===== config.mk =====
export PLATFORM = ihp-sg13g2
export DESIGN_NAME = sistema_final
export DESIGN_NICKNAME = d
export VERILOG_FILES = /design/src/rtl/sistema_final.sv
export SDC_FILE = /design/constraint.sdc
export NUM_CORES = 1
export LEC_CHECK = 0
export BUFFER_PORTS_ARGS = -buffer_cell sg13g2_buf_4
export CAP_MARGIN = 10
export CORE_UTILIZATION = 35
export DETAILED_ROUTE_END_ITERATION = 12
export HOLD_SLACK_MARGIN = 0.02
export PLACE_DENSITY = 0.55
export SLEW_MARGIN = 20
export SYNTH_ARGS = -nofsm -noshare
export SYNTH_HDL_FRONTEND = slang
export SYNTH_SLANG_ARGS = --single-unit

===== constraint.sdc =====
create_clock -name clk -period 1.5 [get_ports clk]
set_input_delay 0.15 -clock clk [delete_from_list [all_inputs] [get_ports clk]]
set_output_delay 0.15 -clock clk [all_outputs]
set_load 0.1 [all_outputs]

===== src/rtl/sistema_final.sv =====
// sistema_final: ROM-driven 16-bit restoring divider demo; `SISTEMA_FINAL_DIVZERO_FLAG_EN adds the divZero flag output
module sistema_final #(
  parameter int HOLD_CYCLES = 4
) (
  input  logic        clk,
  input  logic        reset,
  output logic [15:0] saida,
`ifdef SISTEMA_FINAL_DIVZERO_FLAG_EN
  output logic        divZero,
`endif
  output logic [15:0] saidaResto
);
  typedef enum logic [1:0] {LOAD, DIV, DONE, HOLD} state_t;
  state_t      state_q;
  logic [1:0]  idx_q;
  logic [15:0] quo_q, div_q, out_q, rest_q;
  logic [16:0] rem_q, rem_d;
  logic [3:0]  it_q;
  logic [7:0]  hold_q;
  logic [15:0] rom_dvd, rom_dvs;
  logic [17:0] trial_d;
  logic        ge_d;
`ifdef SISTEMA_FINAL_DIVZERO_FLAG_EN
  logic        zero_q;
  assign divZero = zero_q;
`endif
  assign saida      = out_q;
  assign saidaResto = rest_q;
  // operand ROM indexed by the entry counter
  always_comb begin
    rom_dvd = idx_q == 2'd0 ? 16'd100 : idx_q == 2'd1 ? 16'd65535 : idx_q == 2'd2 ? 16'd1234 : 16'd50;
    rom_dvs = idx_q == 2'd0 ? 16'd7   : idx_q == 2'd1 ? 16'd256   : idx_q == 2'd2 ? 16'd0    : 16'd50;
  end
  // one restoring step: shift in the next dividend bit, keep the difference when it does not go negative
  always_comb begin
    trial_d = {rem_q, quo_q[15]} - {2'b00, div_q};
    ge_d    = ~trial_d[17];
    rem_d   = ge_d ? trial_d[16:0] : {rem_q[15:0], quo_q[15]};
  end
  // control FSM with datapath registers and registered results
  always_ff @(posedge clk) begin
    if (!reset) begin
      state_q <= LOAD;
      idx_q   <= '0;
      quo_q   <= '0;
      div_q   <= '0;
      rem_q   <= '0;
      it_q    <= '0;
      hold_q  <= '0;
      out_q   <= '0;
      rest_q  <= '0;
`ifdef SISTEMA_FINAL_DIVZERO_FLAG_EN
      zero_q  <= 1'b0;
`endif
    end else begin
      case (state_q)
        LOAD: begin
          quo_q   <= rom_dvd;
          div_q   <= rom_dvs;
          rem_q   <= '0;
          it_q    <= '0;
          state_q <= DIV;
        end
        DIV: begin
          quo_q   <= {quo_q[14:0], ge_d};
          rem_q   <= rem_d;
          it_q    <= it_q + 4'd1;
          state_q <= it_q == 4'd15 ? DONE : DIV;
        end
        DONE: begin
          out_q   <= quo_q;
          rest_q  <= rem_q[15:0];
          idx_q   <= idx_q + 2'd1;
          hold_q  <= '0;
          state_q <= HOLD_CYCLES == 0 ? LOAD : HOLD;
`ifdef SISTEMA_FINAL_DIVZERO_FLAG_EN
          zero_q  <= div_q == 16'd0;
`endif
        end
        HOLD: begin
          hold_q  <= hold_q + 8'd1;
          state_q <= hold_q == 8'(HOLD_CYCLES - 1) ? LOAD : HOLD;
        end
      endcase
    end
  end
endmodule


===== ihp-sg13g2_excerpts/config.mk =====
# Some lines of ihp-sg13g2/config.mk
# The design's config.mk overrides what is set with ?=.
export DONT_USE_CELLS += \
sg13g2_lgcp_1 \
sg13g2_sighold \
sg13g2_slgcp_1 \
sg13g2_dfrbp_2
export IO_PLACER_V ?= Metal2
export IO_PLACER_H ?= Metal3
export CORE_MARGIN ?= 17.5
export PLACE_DENSITY ?= 0.65
export MIN_ROUTING_LAYER    ?= Metal2
export MAX_ROUTING_LAYER    ?= Metal5

===== ihp-sg13g2_excerpts/tech.lef =====
# Some lines of ihp-sg13g2/lef/sg13g2_tech.lef
LAYER Metal2
  TYPE ROUTING ;
  DIRECTION VERTICAL ;
  PITCH 0.48 ;
  WIDTH 0.20 ;
END Metal2
LAYER Metal3
  TYPE ROUTING ;
  DIRECTION HORIZONTAL ;
  PITCH 0.42 ;
  WIDTH 0.20 ;
END Metal3
LAYER Metal4
  TYPE ROUTING ;
  DIRECTION VERTICAL ;
  PITCH 0.48 ;
  WIDTH 0.20 ;
END Metal4
LAYER Metal5
  TYPE ROUTING ;
  DIRECTION HORIZONTAL ;
  PITCH 0.42 ;
  WIDTH 0.20 ;
END Metal5
# Some lines of ihp-sg13g2/lef/sg13g2_stdcell.lef
SITE CoreSite
  CLASS CORE ;
  SIZE 0.48 BY 3.78 ;
END CoreSite

===== ihp-sg13g2_excerpts/setRC.tcl =====
# Some lines of ihp-sg13g2/setRC.tcl
# kohm/um and pF/um, for estimates until the routed wires are extracted.
set_layer_rc -layer Metal2 -resistance 2.53519E-03 -capacitance 1.69121E-04
set_layer_rc -layer Metal3 -resistance 1.54329E-03 -capacitance 1.82832E-04
set_layer_rc -layer Metal4 -resistance 6.31424E-04 -capacitance 1.66454E-04
set_layer_rc -layer Metal5 -resistance 6.84051E-04 -capacitance 8.57431E-05
set_wire_rc -signal -resistance 2.07259E-03 -capacitance 1.73072E-04
set_wire_rc -clock -resistance 2.48603E-03 -capacitance 1.44812E-04

===== ihp-sg13g2_excerpts/cells.lib =====
/* Excerpt of the cell library that the flow read, with its values unchanged. Cells: for some kinds
   of gate, the type with the most instances after synthesis (run 1). Some cells of the worst setup
   path after synthesis (run 1) are included. Some of that path's arcs have their delay table, in
   full. Everything else is left out. */
/* ihp-sg13g2/lib/sg13g2_stdcell_typ_1p20V_25C.lib */
library (sg13g2_stdcell_typ_1p20V_25C) {
  delay_model : table_lookup;
  capacitive_load_unit (1,pf);
  leakage_power_unit : "1pW";
  time_unit : "1ns";
  voltage_unit : "1V";
  nom_temperature : 25;
  nom_voltage : 1.2;
  operating_conditions (sg13g2_stdcell_typ_1p20V_25C) {
    process : 1;
    temperature : 25;
    voltage : 1.2;
  }
  lu_table_template (TIMING_DELAY_7x7ds1) {
    variable_1 : input_net_transition;
    variable_2 : total_output_net_capacitance;
  }
  cell (sg13g2_a21oi_1) {
    area : 9.072;
    cell_leakage_power : 114.477;
    pin (Y) {
      direction : "output";
      function : "!((A1*A2)+B1)";
      max_capacitance : 0.3;
    }
    pin (A1) {
      direction : "input";
      capacitance : 0.00301392;
    }
    pin (A2) {
      direction : "input";
      capacitance : 0.00304949;
    }
    pin (B1) {
      direction : "input";
      capacitance : 0.00287829;
    }
  }
  cell (sg13g2_buf_16) {
    area : 45.36;
    pin (X) {
      direction : "output";
      function : "A";
      max_capacitance : 4.8;
      timing () {
        related_pin : "A";
        timing_sense : positive_unate;
        timing_type : combinational;
        cell_fall (TIMING_DELAY_7x7ds1) {
          index_1 ("0.0186, 0.0966, 0.174, 0.3294, 0.6408, 1.263, 2.5074");
          index_2 ("0.001, 0.3744, 0.624, 1.0368, 1.728, 2.88, 4.8");
          values ( \
            "0.0631229, 0.12956, 0.165312, 0.223308, 0.320019, 0.480939, 0.749005", \
            "0.100157, 0.167888, 0.203552, 0.261638, 0.358405, 0.519348, 0.78702", \
            "0.124746, 0.194519, 0.230303, 0.288416, 0.385101, 0.546034, 0.813954", \
            "0.160312, 0.234926, 0.270804, 0.328902, 0.425571, 0.586231, 0.854067", \
            "0.208986, 0.292811, 0.329244, 0.386726, 0.482565, 0.643289, 0.910704", \
            "0.26891, 0.367907, 0.406347, 0.464199, 0.560185, 0.719694, 0.985989", \
            "0.346639, 0.465055, 0.50836, 0.569306, 0.66554, 0.826143, 1.0922" \
          );
        }
      }
    }
    pin (A) {
      direction : "input";
      capacitance : 0.0170499;
    }
  }
  cell (sg13g2_dfrbpq_1) {
    area : 48.9888;
    cell_leakage_power : 510.516;
    pin (Q) {
      direction : "output";
      function : "IQ";
      max_capacitance : 0.3;
    }
    pin (CLK) {
      direction : "input";
      capacitance : 0.00276968;
    }
    pin (D) {
      direction : "input";
      capacitance : 0.00141962;
    }
    pin (RESET_B) {
      direction : "input";
      capacitance : 0.00508666;
    }
    ff (IQ,IQN) {
      clear : "RESET_B'";
      clocked_on : "CLK";
      next_state : "D";
    }
  }
  cell (sg13g2_nand2_1) {
    area : 7.2576;
    cell_leakage_power : 81.2456;
    pin (Y) {
      direction : "output";
      function : "!(A*B)";
      max_capacitance : 0.3;
    }
    pin (A) {
      direction : "input";
      capacitance : 0.00288593;
    }
    pin (B) {
      direction : "input";
      capacitance : 0.00297812;
    }
  }
  cell (sg13g2_nand2_2) {
    area : 10.8864;
    pin (Y) {
      direction : "output";
      function : "!(A*B)";
      max_capacitance : 0.6;
      timing () {
        related_pin : "B";
        timing_sense : negative_unate;
        timing_type : combinational;
        cell_rise (TIMING_DELAY_7x7ds1) {
          index_1 ("0.0186, 0.0966, 0.174, 0.3294, 0.6408, 1.263, 2.5074");
          index_2 ("0.001, 0.0468, 0.078, 0.1296, 0.216, 0.36, 0.6");
          values ( \
            "0.0246127, 0.0903247, 0.133784, 0.205462, 0.325464, 0.525477, 0.858124", \
            "0.0487727, 0.133504, 0.17829, 0.250165, 0.370137, 0.570481, 0.902809", \
            "0.0611994, 0.168046, 0.21761, 0.292105, 0.412426, 0.612261, 0.945095", \
            "0.0776601, 0.22231, 0.28416, 0.370306, 0.49817, 0.700453, 1.03333", \
            "0.0970966, 0.301209, 0.384331, 0.496352, 0.649772, 0.871069, 1.21215", \
            "0.117837, 0.402762, 0.52099, 0.672913, 0.87744, 1.15228, 1.53852", \
            "0.135257, 0.528177, 0.697817, 0.918504, 1.20165, 1.57283, 2.06489" \
          );
        }
      }
    }
    pin (A) {
      direction : "input";
      capacitance : 0.00559162;
    }
    pin (B) {
      direction : "input";
      capacitance : 0.00571313;
    }
  }
  cell (sg13g2_nor4_2) {
    area : 21.7728;
    pin (Y) {
      direction : "output";
      function : "!(A+B+C+D)";
      max_capacitance : 0.6;
      timing () {
        related_pin : "C";
        timing_sense : negative_unate;
        timing_type : combinational;
        cell_rise (TIMING_DELAY_7x7ds1) {
          index_1 ("0.0186, 0.0966, 0.174, 0.3294, 0.6408, 1.263, 2.5074");
          index_2 ("0.001, 0.0468, 0.078, 0.1296, 0.216, 0.36, 0.6");
          values ( \
            "0.0914896, 0.366506, 0.550948, 0.855455, 1.36546, 2.2153, 3.6316", \
            "0.115165, 0.392629, 0.577629, 0.883228, 1.39341, 2.24354, 3.6603", \
            "0.13108, 0.416917, 0.602156, 0.908036, 1.41844, 2.26848, 3.6865", \
            "0.153907, 0.466131, 0.653109, 0.959166, 1.47017, 2.32141, 3.73868", \
            "0.184139, 0.555214, 0.753106, 1.06475, 1.57717, 2.42881, 3.84633", \
            "0.230443, 0.693614, 0.92144, 1.25852, 1.78741, 2.64101, 4.05772", \
            "0.308915, 0.898428, 1.17894, 1.57503, 2.16212, 3.05847, 4.48963" \
          );
        }
      }
    }
    pin (A) {
      direction : "input";
      capacitance : 0.00575888;
    }
    pin (B) {
      direction : "input";
      capacitance : 0.00571716;
    }
    pin (C) {
      direction : "input";
      capacitance : 0.00567206;
    }
    pin (D) {
      direction : "input";
      capacitance : 0.00553397;
    }
  }
  cell (sg13g2_o21ai_1) {
    area : 9.072;
    cell_leakage_power : 126.64;
    pin (Y) {
      direction : "output";
      function : "!((A1+A2)*B1)";
      max_capacitance : 0.3;
    }
    pin (A1) {
      direction : "input";
      capacitance : 0.00337155;
    }
    pin (A2) {
      direction : "input";
      capacitance : 0.0033406;
    }
    pin (B1) {
      direction : "input";
      capacitance : 0.00320963;
    }
  }
}

Use of the excerpt's cells after synthesis (run 1):

Cells by type
* dfrbpq_1: count 85, area of all instances 4164.0 µm²
* o21ai_1: count 75, area of all instances 680.4 µm²
* nand2_1: count 71, area of all instances 515.3 µm²
* a21oi_1: count 65, area of all instances 589.7 µm²
* nor4_2: count 2, area of all instances 43.5 µm²
* nand2_2: count 2, area of all instances 21.8 µm²
* buf_16: count 1, area of all instances 45.4 µm²
* other types (29): count 223, area of all instances 2220.1 µm²
* total: count 524, area of all instances 8280.2 µm²

Cell delays on the worst setup path before layout (run 1):

OpenSTA, ideal clock, no wires.

* path type: register -> register
* launch clock arrival: 0.0000 ns

Arcs
* dfrbpq_1: arc CLK to Q, edges rise to fall, input transition 0.0000 ns, output load 0.0084 pF, arc delay 0.1635 ns
* buf_8: arc A to X, edges fall to fall, input transition 0.0358 ns, output load 0.0194 pF, arc delay 0.0777 ns
* or4_2: arc A to X, edges fall to fall, input transition 0.0234 ns, output load 0.0134 pF, arc delay 0.2618 ns
* nor4_2: arc C to Y, edges fall to rise, input transition 0.0696 ns, output load 0.0124 pF, arc delay 0.1755 ns
* o21ai_1: arc B1 to Y, edges rise to fall, input transition 0.1672 ns, output load 0.0077 pF, arc delay 0.1015 ns
* nand2_2: arc B to Y, edges fall to rise, input transition 0.0807 ns, output load 0.0056 pF, arc delay 0.0520 ns
* nand3_1: arc C to Y, edges rise to fall, input transition 0.0369 ns, output load 0.0036 pF, arc delay 0.0787 ns
* buf_4: arc A to X, edges fall to fall, input transition 0.0641 ns, output load 0.0319 pF, arc delay 0.1059 ns
* buf_16: arc A to X, edges fall to fall, input transition 0.0401 ns, output load 0.0337 pF, arc delay 0.0792 ns
* or3_1: arc B to X, edges fall to fall, input transition 0.0230 ns, output load 0.0060 pF, arc delay 0.1464 ns
* a21oi_2: arc A2 to Y, edges fall to rise, input transition 0.0433 ns, output load 0.0014 pF, arc delay 0.0609 ns

* arrival time: 1.3031 ns
* required time: 1.3766 ns
* setup slack: 0.0735 ns

==> results of run 1 <==
==> logic make-up after synthesis <==
| family | share of synthesized area (%) |
|---|---|
| xor+xnor | 2.28 |
| compound gates | 20.9 |
| mux | 0.219 |
| simple gates | 20.0 |
| flops | 50.3 |
| other cells | 0.0877 |
| buf+inv | 6.16 |
==> repair_timing <==
item / 4_1_cts / 5_1_grt
setup buffers: 0 / 8
gates resized for setup: 0 / 13
setup endpoints to repair: 0 / 19
hold endpoints to repair: 0 / 1
hold buffers: 0 / 1
==> where the power goes <==
part | total, mW | internal (mW) | switching (mW)
clock network | 2.36 | 1.62 | 0.745
logic | 1.86 | 0.849 | 1.01
registers | 3.42 | 3.31 | 0.107
total | 7.64 | 5.78 | 1.86
==> metrics by stage <==
stage          power (mW)  TNS (ns)  util (%)
5_1_grt              8.00   -0.0866      44.9
2_1_floorplan        4.77         0         -
6_report             7.64         0      44.9
4_1_cts              7.59         0      44.4
3_5_place_dp         5.18         0      40.9
3_3_place_gp         5.15         0      40.9
==> worst register-to-register path: stages, from the launching register on <==
cell	delay, ns
dfrbpq_2	0.21
nor2b_1	0.14
a22oi_1	0.13
a21o_1	0.18
o21ai_1	0.11
nand3_1	0.09
buf_4	0.11
buf_4	0.09
or4_1	0.20
nand3_1	0.04
==> synth_stat cells <==
cell      number
a21o_1         8
a21oi_1       65
a21oi_2        3
a221oi_1       7
a22oi_1       20
and2_1         7
and3_1         6
and4_1         1
buf_1         30
buf_16         1
buf_2          6
buf_4          5
buf_8          2
dfrbpq_1      85
inv_1         12
inv_2          1
mux2_1         1
nand2_1       71
nand2_2        2
nand2b_1      11
nand3_1       15
nand3b_1       2
nor2_1        35
nor2b_1        7
nor3_1        11
nor4_1         2
nor4_2         2
o21ai_1       75
or2_1          4
or2_2          2
or3_1          2
or4_1          4
or4_2          5
tiehi          1
xnor2_1       11
xor2_1         2
==> how the worst min path moves through the flow <==
stage	start	to	slack (ns)	cells after the start
2_1_floorplan	it_q[1]	it_q[1]	0.28	2
3_3_place_gp	saida[0]	saida[0]	0.30	2
3_5_place_dp	saida[0]	saida[0]	0.30	2
4_1_cts	reset	quo_q[3]	0.04	3
5_1_grt	saida[11]	saida[11]	0.32	2
6_report	saida[0]	saida[0]	0.31	2
==> metal layers <==
layer / GRT usage (%) / wire [microns] / up-vias
Metal1: - / - / 2154
Metal2: 14.8 / 8170 / 1776
Metal3: 9.76 / 7100 / 35
Metal4: 0 / 154 / 0
Metal5: 0 / 0 / -
==> state kept, by name, indices dropped and copies added (netlist names) <==
name,cells
saidaResto,16
state_q,2
it_q,4
hold_q,8
saida,16
idx_q,2
quo_q,16
rem_q,17
div_q,4
==> area by class of cell <==
type                    count  share of cell area [%]
clock buffers              17                    7.21
multi-input cells         381                    34.8
clock inverters            11                   0.576
inverters                  13                   0.699
tie cells                  85                    5.94
repair buffers            108                    10.6
flip-flops and latches     85                    40.1
==> out/summary.txt, run 1 <==
Critical Path Start Type: flip-flop
R2R cell count: 9
clock slew seen by the registers of the worst setup and hold paths: 0.03 ns
Detailed Route Iter0 Violations: 132
Worst EP arrival: 1.59 ns
worst path cell trace: nor2b_1, a22oi_1, a21o_1, o21ai_1, nand3_1, buf_4, buf_4, or4_1, nand3_1
DR WL/cell: 22.0 microns
share of layout cells above drive strength 1: 12.0%
CP Max Fanout: 8
hold_ws: 0.309 ns
Register-to-Register Setup Slack: 0.08 ns
Setup crit end: rem_q[3]
fill count: 1444
max-fanout violation count: 1
CP Depth: 9
io pins: 34
Critical Path RT: 1.68 ns
CTS max path bufs: 2
Worst-Margin Slew: 0.326 ns
# setup viols final: 0
final worst-path cycle share: 94.4%
clk_skew: 0.00772 ns
Reg area: 4170 sq um
Critical R2R Capture: rem_q[3]
Worst Path Buf+Inv: 2
via/cell ratio: 5.66
Gate Count Post-Synth: 524
setup ws final: 0.0845 ns
failing checks: max-fanout violations
Die W: 189 microns
Antenna Nets Post-Route: 0
CTS buffer count: 17
root buf cell: buf_8
final-report max-slew violation count: 0
post-synth cell types: 36
initial core utilization: 35.8%
Multi-input gate area: 3620 sq um
commonest non-fill, non-tap cell in the layout: tiehi
GPL Wtd Cong: 0.486
share of the synthesized area in the top cell type: 50.3%
die height: 189 microns
DRT Wirelength: 15400 microns
Worst IR Drop VDD: 10.6 mV
DIE AREA: 35700 sq um
area leader, netlist: dfrbpq_1
Warnings, synthesis: 1
crit end category: flip-flop
Total GRT Usage: 6.01%
Place WS: 0.0407 ns
ranking of synthesized cells by area: dfrbpq_1 (50%), o21ai_1 (8.2%), a21oi_1 (7.1%), nand2_1 (6.2%), nor2_1 (3.1%)
Syn Std Cell Area: 8280 sq um
Placed Area: 9470 sq um
largest net degree at the start of global routing: 17
number of global-route vias before repair: 4024
nets: 693
Rows: 40
outcome: finished with violations
Synth Register Bits: 85
Mapped Avg Cell Area: 15.8 sq um
reg2reg start: div_q[2]
cell count after placement: 664
initial antenna violation count: 0
clock sink count: 85
Core ar.: 23200 sq um
top cell family by delay on the critical path: simple AND/OR/NAND/NOR gates
vias: 3965
sequential element share of the synthesized area: 50.3%
CTS tree: built
DRT Pass-1 Iters: 4
HPWL after DPL: 11600 microns
PwrDens: 735 nW/um^2
Synth-to-Final Area Change: 25.4%
Finished Cell Area: 10400 sq um
TAP cells: 0
Max Cap Viol: 0
htree depth: 4
relative slew slack: 87.0%
GRT overflow: 0
crit path from: div_q[2]
DR DRC count: 0
Crit-path slowest cell: dfrbpq_2
worst-skew pair later-pin latency: 0.30 ns
Fmax achieved: 706 MHz
Final Instance Count excl. Fillers: 700
most frequent cells in the layout: tiehi (85), dfrbpq_1 (82), o21ai_1 (75), nand2_1 (71), a21oi_1 (65)
n_diodes: 0
IO buf count: 33
first-pass GRT wire length: 24800 microns
Largest stage delay, worst path: 0.21 ns
LEAKAGE: 845 nW
Min-Delay Path Class: flip-flop to flip-flop
Hold Vio Cnt, Final: 0
final worst path period need: 1.42 ns
WS Path Type: flip-flop to flip-flop
Note: power is estimated with default switching activity, not from simulation.
==> run 2: changes to the inputs <==
--- a/config.mk
+++ b/config.mk
@@ -11,6 +11,7 @@
 export DETAILED_ROUTE_END_ITERATION = 12
 export HOLD_SLACK_MARGIN = 0.02
 export PLACE_DENSITY = 0.55
+export RECOVER_POWER = 100
 export SLEW_MARGIN = 20
 export SYNTH_ARGS = -nofsm -noshare
 export SYNTH_HDL_FRONTEND = slang
==> run 2 against run 1 <==
The flow still finishes with violations (max-fanout violations); clock skew barely moved; register-to-register slack about the same; critical path depth did not move; global-route usage is the same; via count increased by 0.30%; count of clock-buffer cells in the layout is the same; combinational power about the same; sequential power hardly changed; fmax is 0.73% lower; first-iteration DRC count rose by 3.0%; critical path type unchanged; highest routed layer is now Metal5.
==> out/summary.txt, run 2 (same netlist as run 1, synthesis figures left out) <==
n_diodes: 0 (unchanged)
# setup viols final: 0 (unchanged)
CTS tree: built
Metal3 routed WL: 7060 microns (-0.51%)
Worst EP arrival: 1.60 ns (about the same)
PwrDens: 752 nW/um^2 (+2.2%)
share of layout cells above drive strength 1: 6.71% (-5.3 points)
io pins: 34 (unchanged)
first-pass GRT wire length: 24800 microns (unchanged)
Critical Path RT: 1.68 ns (about the same)
IO buf count: 33 (unchanged)
relative slew slack: 82.0% (-5.0 points)
Metal4 wire length: 204 microns (+32%)
via/cell ratio: 5.68 (+0.30%)
DR WL/cell: 22.0 microns (about the same)
Fmax achieved: 701 MHz (-0.73%)
die height: 189 microns (unchanged)
worst-skew pair later-pin latency: 0.30 ns (about the same)
Worst IR Drop VDD: 9.96 mV (-5.7%)
outcome: finished with violations
Detailed Route Iter0 Violations: 136 (+3.0%)
fill count: 1463 (+1.3%)
Finished Cell Area: 10100 sq um (-2.5%)
setup tns final: 0 ns (unchanged)
DR DRC count: 0 (unchanged)
WHS Endpoint: saida[0]
Hold Vio Cnt, Final: 0 (unchanged)
HPWL after DPL: 11600 microns (unchanged)
number of global-route vias before repair: 4024 (unchanged)
max-fanout violation count: 1 (unchanged)
initial core utilization: 35.8% (unchanged)
Total GRT Usage: 6.01% (unchanged)
vias: 3977 (+0.30%)
cell count of the worst hold path: 2 (unchanged)
failing checks: max-fanout violations
Rows: 40 (unchanged)
Place WS: 0.0407 ns (unchanged)
clk_skew: 0.00768 ns (-0.0000419 ns)
final-report max-slew violation count: 0 (unchanged)
Core ar.: 23200 sq um (unchanged)
final worst path period need: 1.43 ns (+0.0104 ns)
Worst-Margin Slew: 0.452 ns (+0.126 ns)
Placed Area: 9470 sq um (unchanged)
uppermost layer routed: Metal5
largest net degree at the start of global routing: 17 (unchanged)
Synth-to-Final Area Change: 22.3%
WS Path Type: flip-flop to flip-flop
max reg flops: 17 (unchanged)
cell count after placement: 664 (unchanged)
GRT overflow: 0 (unchanged)
initial antenna violation count: 0 (unchanged)
crit end category: flip-flop
most frequent cells in the layout: buf_1 (97), tiehi (85), dfrbpq_1 (82), o21ai_1 (75), nand2_1 (71)
critical hold path startpoint: saida[0]
commonest non-fill, non-tap cell in the layout: buf_1
wl on Metal2: 8160 microns (-0.16%)
LEAKAGE: 852 nW (+0.83%)
GPL Wtd Cong: 0.486 (unchanged)
DRT Wirelength: 15400 microns (about the same)
nets: 693 (unchanged)
Register-to-Register Setup Slack: 0.07 ns (about the same)
CTS max path bufs: 2 (unchanged)
DRT Pass-1 Iters: 6 (+2)
Critical Path Start Type: flip-flop
Max Cap Viol: 0 (unchanged)
htree depth: 4 (unchanged)
Biggest register: rem_q
final worst-path cycle share: 95.1% (+0.69 points)
clock sink count: 85 (unchanged)
CP Max Fanout: 8 (unchanged)
TAP cells: 0 (unchanged)
clock slew seen by the registers of the worst setup and hold paths: 0.03 ns (about the same)
R2R cell count: 9 (unchanged)
root buf cell: buf_8
Final Instance Count excl. Fillers: 700 (unchanged)
Die W: 189 microns (unchanged)
Min-Delay Path Class: flip-flop to flip-flop
Critical R2R Capture: rem_q[3]
setup ws final: 0.0741 ns (-0.0104 ns)
DIE AREA: 35700 sq um (unchanged)
CTS buffer count: 17 (unchanged)
Antenna Nets Post-Route: 0 (unchanged)
reg2reg start: div_q[2]
## run 2: changes by cell type in the layout (fill, tap and decap cells not counted)
cell / before / now
buf_1: 61 / 97
buf_4: 36 / 4
buf_2: 8 / 5
a21oi_1: 65 / 66
a21oi_2: 3 / 2
buf_8: 3 / 2
## run 2: final cells by class
class	count	area, sq um	area share, %
tie	85	617	6.09
multi-input combinational	381	3610	35.7
clock inverter	11	59.9	0.591
clock buffer	17	749	7.40
inverter	13	72.6	0.717
timing repair buffer	108	847	8.37
sequential	85	4170	41.2
## run 2: worst max path at each step
| stage | startpoint | to | depth (start not counted) |
|---|---|---|---|
| after global routing | div_q[2] | rem_q[12] | 8 |
| after detailed placement | rem_q[9] | rem_q[3] | 9 |
| after CTS | rem_q[9] | rem_q[3] | 9 |
| after floorplan | rem_q[8] | quo_q[0] | 10 |
| after global placement | rem_q[8] | rem_q[3] | 9 |
| final | div_q[2] | rem_q[3] | 9 |
## run 2: power breakdown
| part | switching (mW) | internal (mW) |
|---|---|---|
| clock | 0.744 | 1.62 |
| combinational | 1.00 | 0.833 |
| sequential | 0.107 | 3.31 |
## run 2: metal layers
metal | track usage, % | vias up
Metal1 | - | 2152
Metal5 | 0 | -
Metal2 | 14.8 | 1783
Metal3 | 9.76 | 40
Metal4 | 0 | 2
## run 2: per-stage QoR
stage	utilization [%]	power (mW)	hold slack, ns
after floorplan	-	4.77	0.282
after global placement	40.9	5.15	0.300
after detailed placement	40.9	5.18	0.301
after CTS	44.4	7.59	0.0356
after global routing	43.7	7.98	0.314
final	43.7	7.61	0.304
## run 2: what timing repair did
action | in CTS | in global routing
resized for setup | 0 | 13
setup buffers | 0 | 8
hold endpoints to repair | 0 | 1
setup endpoints to repair | 0 | 19
hold buffers | 0 | 1
## run 2: critical path: stages (launching register included)
cell and delay, ns:
dfrbpq_2 0.21, nor2b_1 0.14, a22oi_1 0.14, a21o_1 0.18, o21ai_1 0.11, nand3_1 0.09
buf_4 0.11, buf_4 0.09, or4_1 0.20, nand3_1 0.04
==> run 3: changes to the inputs <==
==> config.mk (replaced) <==
export PLATFORM = ihp-sg13g2
export DESIGN_NAME = sistema_final
export DESIGN_NICKNAME = d
export VERILOG_FILES = /design/src/rtl/sistema_final.sv
export SDC_FILE = /design/constraint.sdc
export NUM_CORES = 1
export LEC_CHECK = 0
export ABC_CLOCK_PERIOD_IN_PS = 1500
export BUFFER_PORTS_ARGS = -buffer_cell sg13g2_buf_4
export CAP_MARGIN = 10
export CORE_UTILIZATION = 45
export DETAILED_ROUTE_END_ITERATION = 12
export HOLD_SLACK_MARGIN = 0.02
export PLACE_DENSITY = 0.67
export RECOVER_POWER = 100
export SLEW_MARGIN = 40
export SYNTH_ARGS = -nofsm -noshare
export SYNTH_HDL_FRONTEND = slang
export SYNTH_SLANG_ARGS = --single-unit
==> run 3 against run 2 <==
The flow still finishes with violations (max-fanout violations); die area is 18% lower; flip-flop and latch count stayed put; global-route usage is 1.4 points higher; combinational power is 2% higher; sequential share of layout area is 1.4 points higher; via count is 3.1% higher; sequential power hardly changed; hold slack better by 0.0023 ns; final area is 3.2% lower; register-to-register slack hardly changed; largest cell class unchanged.
==> out/summary.txt, run 3 (same netlist as run 1, synthesis figures left out) <==
DR WL/cell: 21.9 microns (-0.48%)
Internal: 4.95 mW (-14%)
Worst EP arrival: 1.65 ns (+0.05 ns)
CTS max path bufs: 2 (unchanged)
Sw Ratio: 26.0% (+1.7 points)
GPL Wtd Cong: 0.473 (-2.8%)
largest net degree at the start of global routing: 17 (unchanged)
first-pass GRT wire length: 24900 microns (+0.37%)
CTS tree: built
clk_skew: 0.00545 ns (-0.00223 ns)
reg2reg start: rem_q[10]
htree depth: 4 (unchanged)
DR DRC count: 0 (unchanged)
Min-Delay Path Class: flip-flop to flip-flop
max reg flops: 17 (unchanged)
initial core utilization: 46.2% (+10 points)
HPWL after DPL: 11700 microns (+0.63%)
io pins: 34 (unchanged)
CP Max Fanout: 7 (-1)
Max Cap Viol: 0 (unchanged)
relative slew slack: 82.2% (+0.26 points)
Worst-Margin Slew: 0.446 ns (-0.00645 ns)
final worst-path cycle share: 95.6% (+0.58 points)
Detailed Route Iter0 Violations: 228 (+68%)
WS Path Type: flip-flop to flip-flop
PwrDens: 683 nW/um^2 (-9.2%)
via/cell ratio: 5.80 (+2.0%)
outcome: finished with violations
cell count after placement: 663 (-0.15%)
clock share of power: 21.4% (-9.6 points)
register share of total power: 50.7% (+5.8 points)
TAP cells: 0 (unchanged)
Core ar.: 17900 sq um (-23%)
RSZ-0062 raised after global routing: yes
final-report max-slew violation count: 0 (unchanged)
Rows: 35 (-13%)
Die W: 171 microns (-9.6%)
# setup viols final: 0 (unchanged)
WHS Endpoint: quo_q[11]
final worst path period need: 1.43 ns (+0.00873 ns)
max-fanout violation count: 1 (unchanged)
root buf cell: buf_4
Critical Path RT: 1.71 ns (+0.03 ns)
crit end category: flip-flop
Critical R2R Capture: rem_q[2]
DRT Wirelength: 15500 microns (+0.51%)
Hold Vio Cnt, Final: 0 (unchanged)
Finished Cell Area: 9800 sq um (-3.2%)
Synth-to-Final Area Change: 18.4%
die height: 171 microns (-9.6%)
Antenna Nets Post-Route: 0 (unchanged)
number of global-route vias before repair: 3953 (-1.8%)
Fmax achieved: 697 MHz (-0.61%)
n_diodes: 0 (unchanged)
Register-to-Register Setup Slack: 0.07 ns (about the same)
Worst IR Drop VDD: 11.8 mV (+18%)
Final Instance Count excl. Fillers: 707 (+1.0%)
clock sink count: 85 (unchanged)
PnR Total Power: 6.69 mW (-12%)
fill count: 1013 (-31%)
DRT Pass-1 Iters: 4 (-2)
combinational share of power: 27.9% (+3.8 points)
Biggest register: rem_q
CTS buffer count: 17 (unchanged)
cell count of the worst hold path: 2 (unchanged)
vias: 4099 (+3.1%)
Psw: 1.74 mW (-5.9%)
commonest non-fill, non-tap cell in the layout: buf_1
DIE AREA: 29100 sq um (-18%)
critical hold path startpoint: quo_q[10]
LEAKAGE: 546 nW (-36%)
IO buf count: 33 (unchanged)
worst-skew pair later-pin latency: 0.34 ns (+0.04 ns)
most frequent cells in the layout: buf_1 (106), tiehi (85), dfrbpq_1 (81), o21ai_1 (75), nand2_1 (71)
R2R cell count: 8 (-1)
GRT overflow: 0 (unchanged)
clock slew seen by the registers of the worst setup and hold paths: 0.04 ns (about the same)
nets: 700 (+1.0%)
share of layout cells above drive strength 1: 6.51% (-0.21 points)
Placed Area: 9460 sq um (-0.15%)
failing checks: max-fanout violations
Critical Path Start Type: flip-flop
Total GRT Usage: 7.36% (+1.4 points)
initial antenna violation count: 0 (unchanged)
run 3: cell types whose count changed in the layout (fill, tap and decap cells not counted), sizes merged:
cell | previous run | this run
buf | 124 | 131
run 3: worst max-delay path, cell delays in order (launching register included):
cell,delay (ns)
dfrbpq_1,0.18
or4_2,0.28
nor4_2,0.16
o21ai_1,0.12
nand2_2,0.05
nand3_1,0.10
buf_2,0.13
or4_2,0.25
nand3_1,0.05
run 3: timing repair:
| item | in CTS | in global routing |
|---|---|---|
| hold buffers | 1 | 0 |
| setup endpoints to repair | 0 | 17 |
| setup buffers | 0 | 15 |
| resized for setup | 0 | 9 |
| endpoints found under the hold margin | 2 | 0 |
run 3: layer usage:
metal / part of all wire (%) / vias to the layer above / GRT usage [%] / wire length (microns)
Metal2: 55 / 1784 / 20.1 / 8550
Metal4: 4.9 / 0 / 0.0156 / 755
Metal5: 0 / - / 0 / 0
Metal3: 40 / 149 / 10.4 / 6200
Metal1: - / 2166 / - / -
run 3: worst max path at each step:
stage,from,endpoint,depth (start not counted)
after detailed placement,rem_q[8],rem_q[5],9
after CTS,rem_q[8],rem_q[5],9
final,rem_q[10],rem_q[2],8
after global placement,rem_q[8],rem_q[5],8
after floorplan,rem_q[8],quo_q[0],10
after global routing,quo_q[15],rem_q[8],9
run 3: final cells by class:
type | instances | area [sq um] | area share (%)
clock buffer | 17 | 392 | 4.00
sequential | 85 | 4170 | 42.6
timing repair buffer | 115 | 884 | 9.02
tie | 85 | 617 | 6.29
inverter | 13 | 72.6 | 0.740
multi-input combinational | 381 | 3610 | 36.8
clock inverter | 11 | 59.9 | 0.611
run 3: power groups by stage:
stage,registers (mW),logic (mW),clock network (mW)
after floorplan,3.42,1.36,0
after global placement,3.42,1.59,0
after detailed placement,3.43,1.63,0
after CTS,3.39,1.64,1.47
after global routing,3.41,2.04,1.56
final,3.40,1.87,1.43
run 3: per-stage QoR:
step	utilization, %	setup TNS (ns)	worst slack (ns)	hold slack (ns)
2_1_floorplan	-	0	0.0735	0.282
3_3_place_gp	52.8	0	0.0443	0.297
3_5_place_dp	52.8	0	0.0201	0.296
4_1_cts	55.4	0	0.00687	0.307
5_1_grt	54.7	-0.162	-0.0500	0.323
6_report	54.7	0	0.0654	0.306
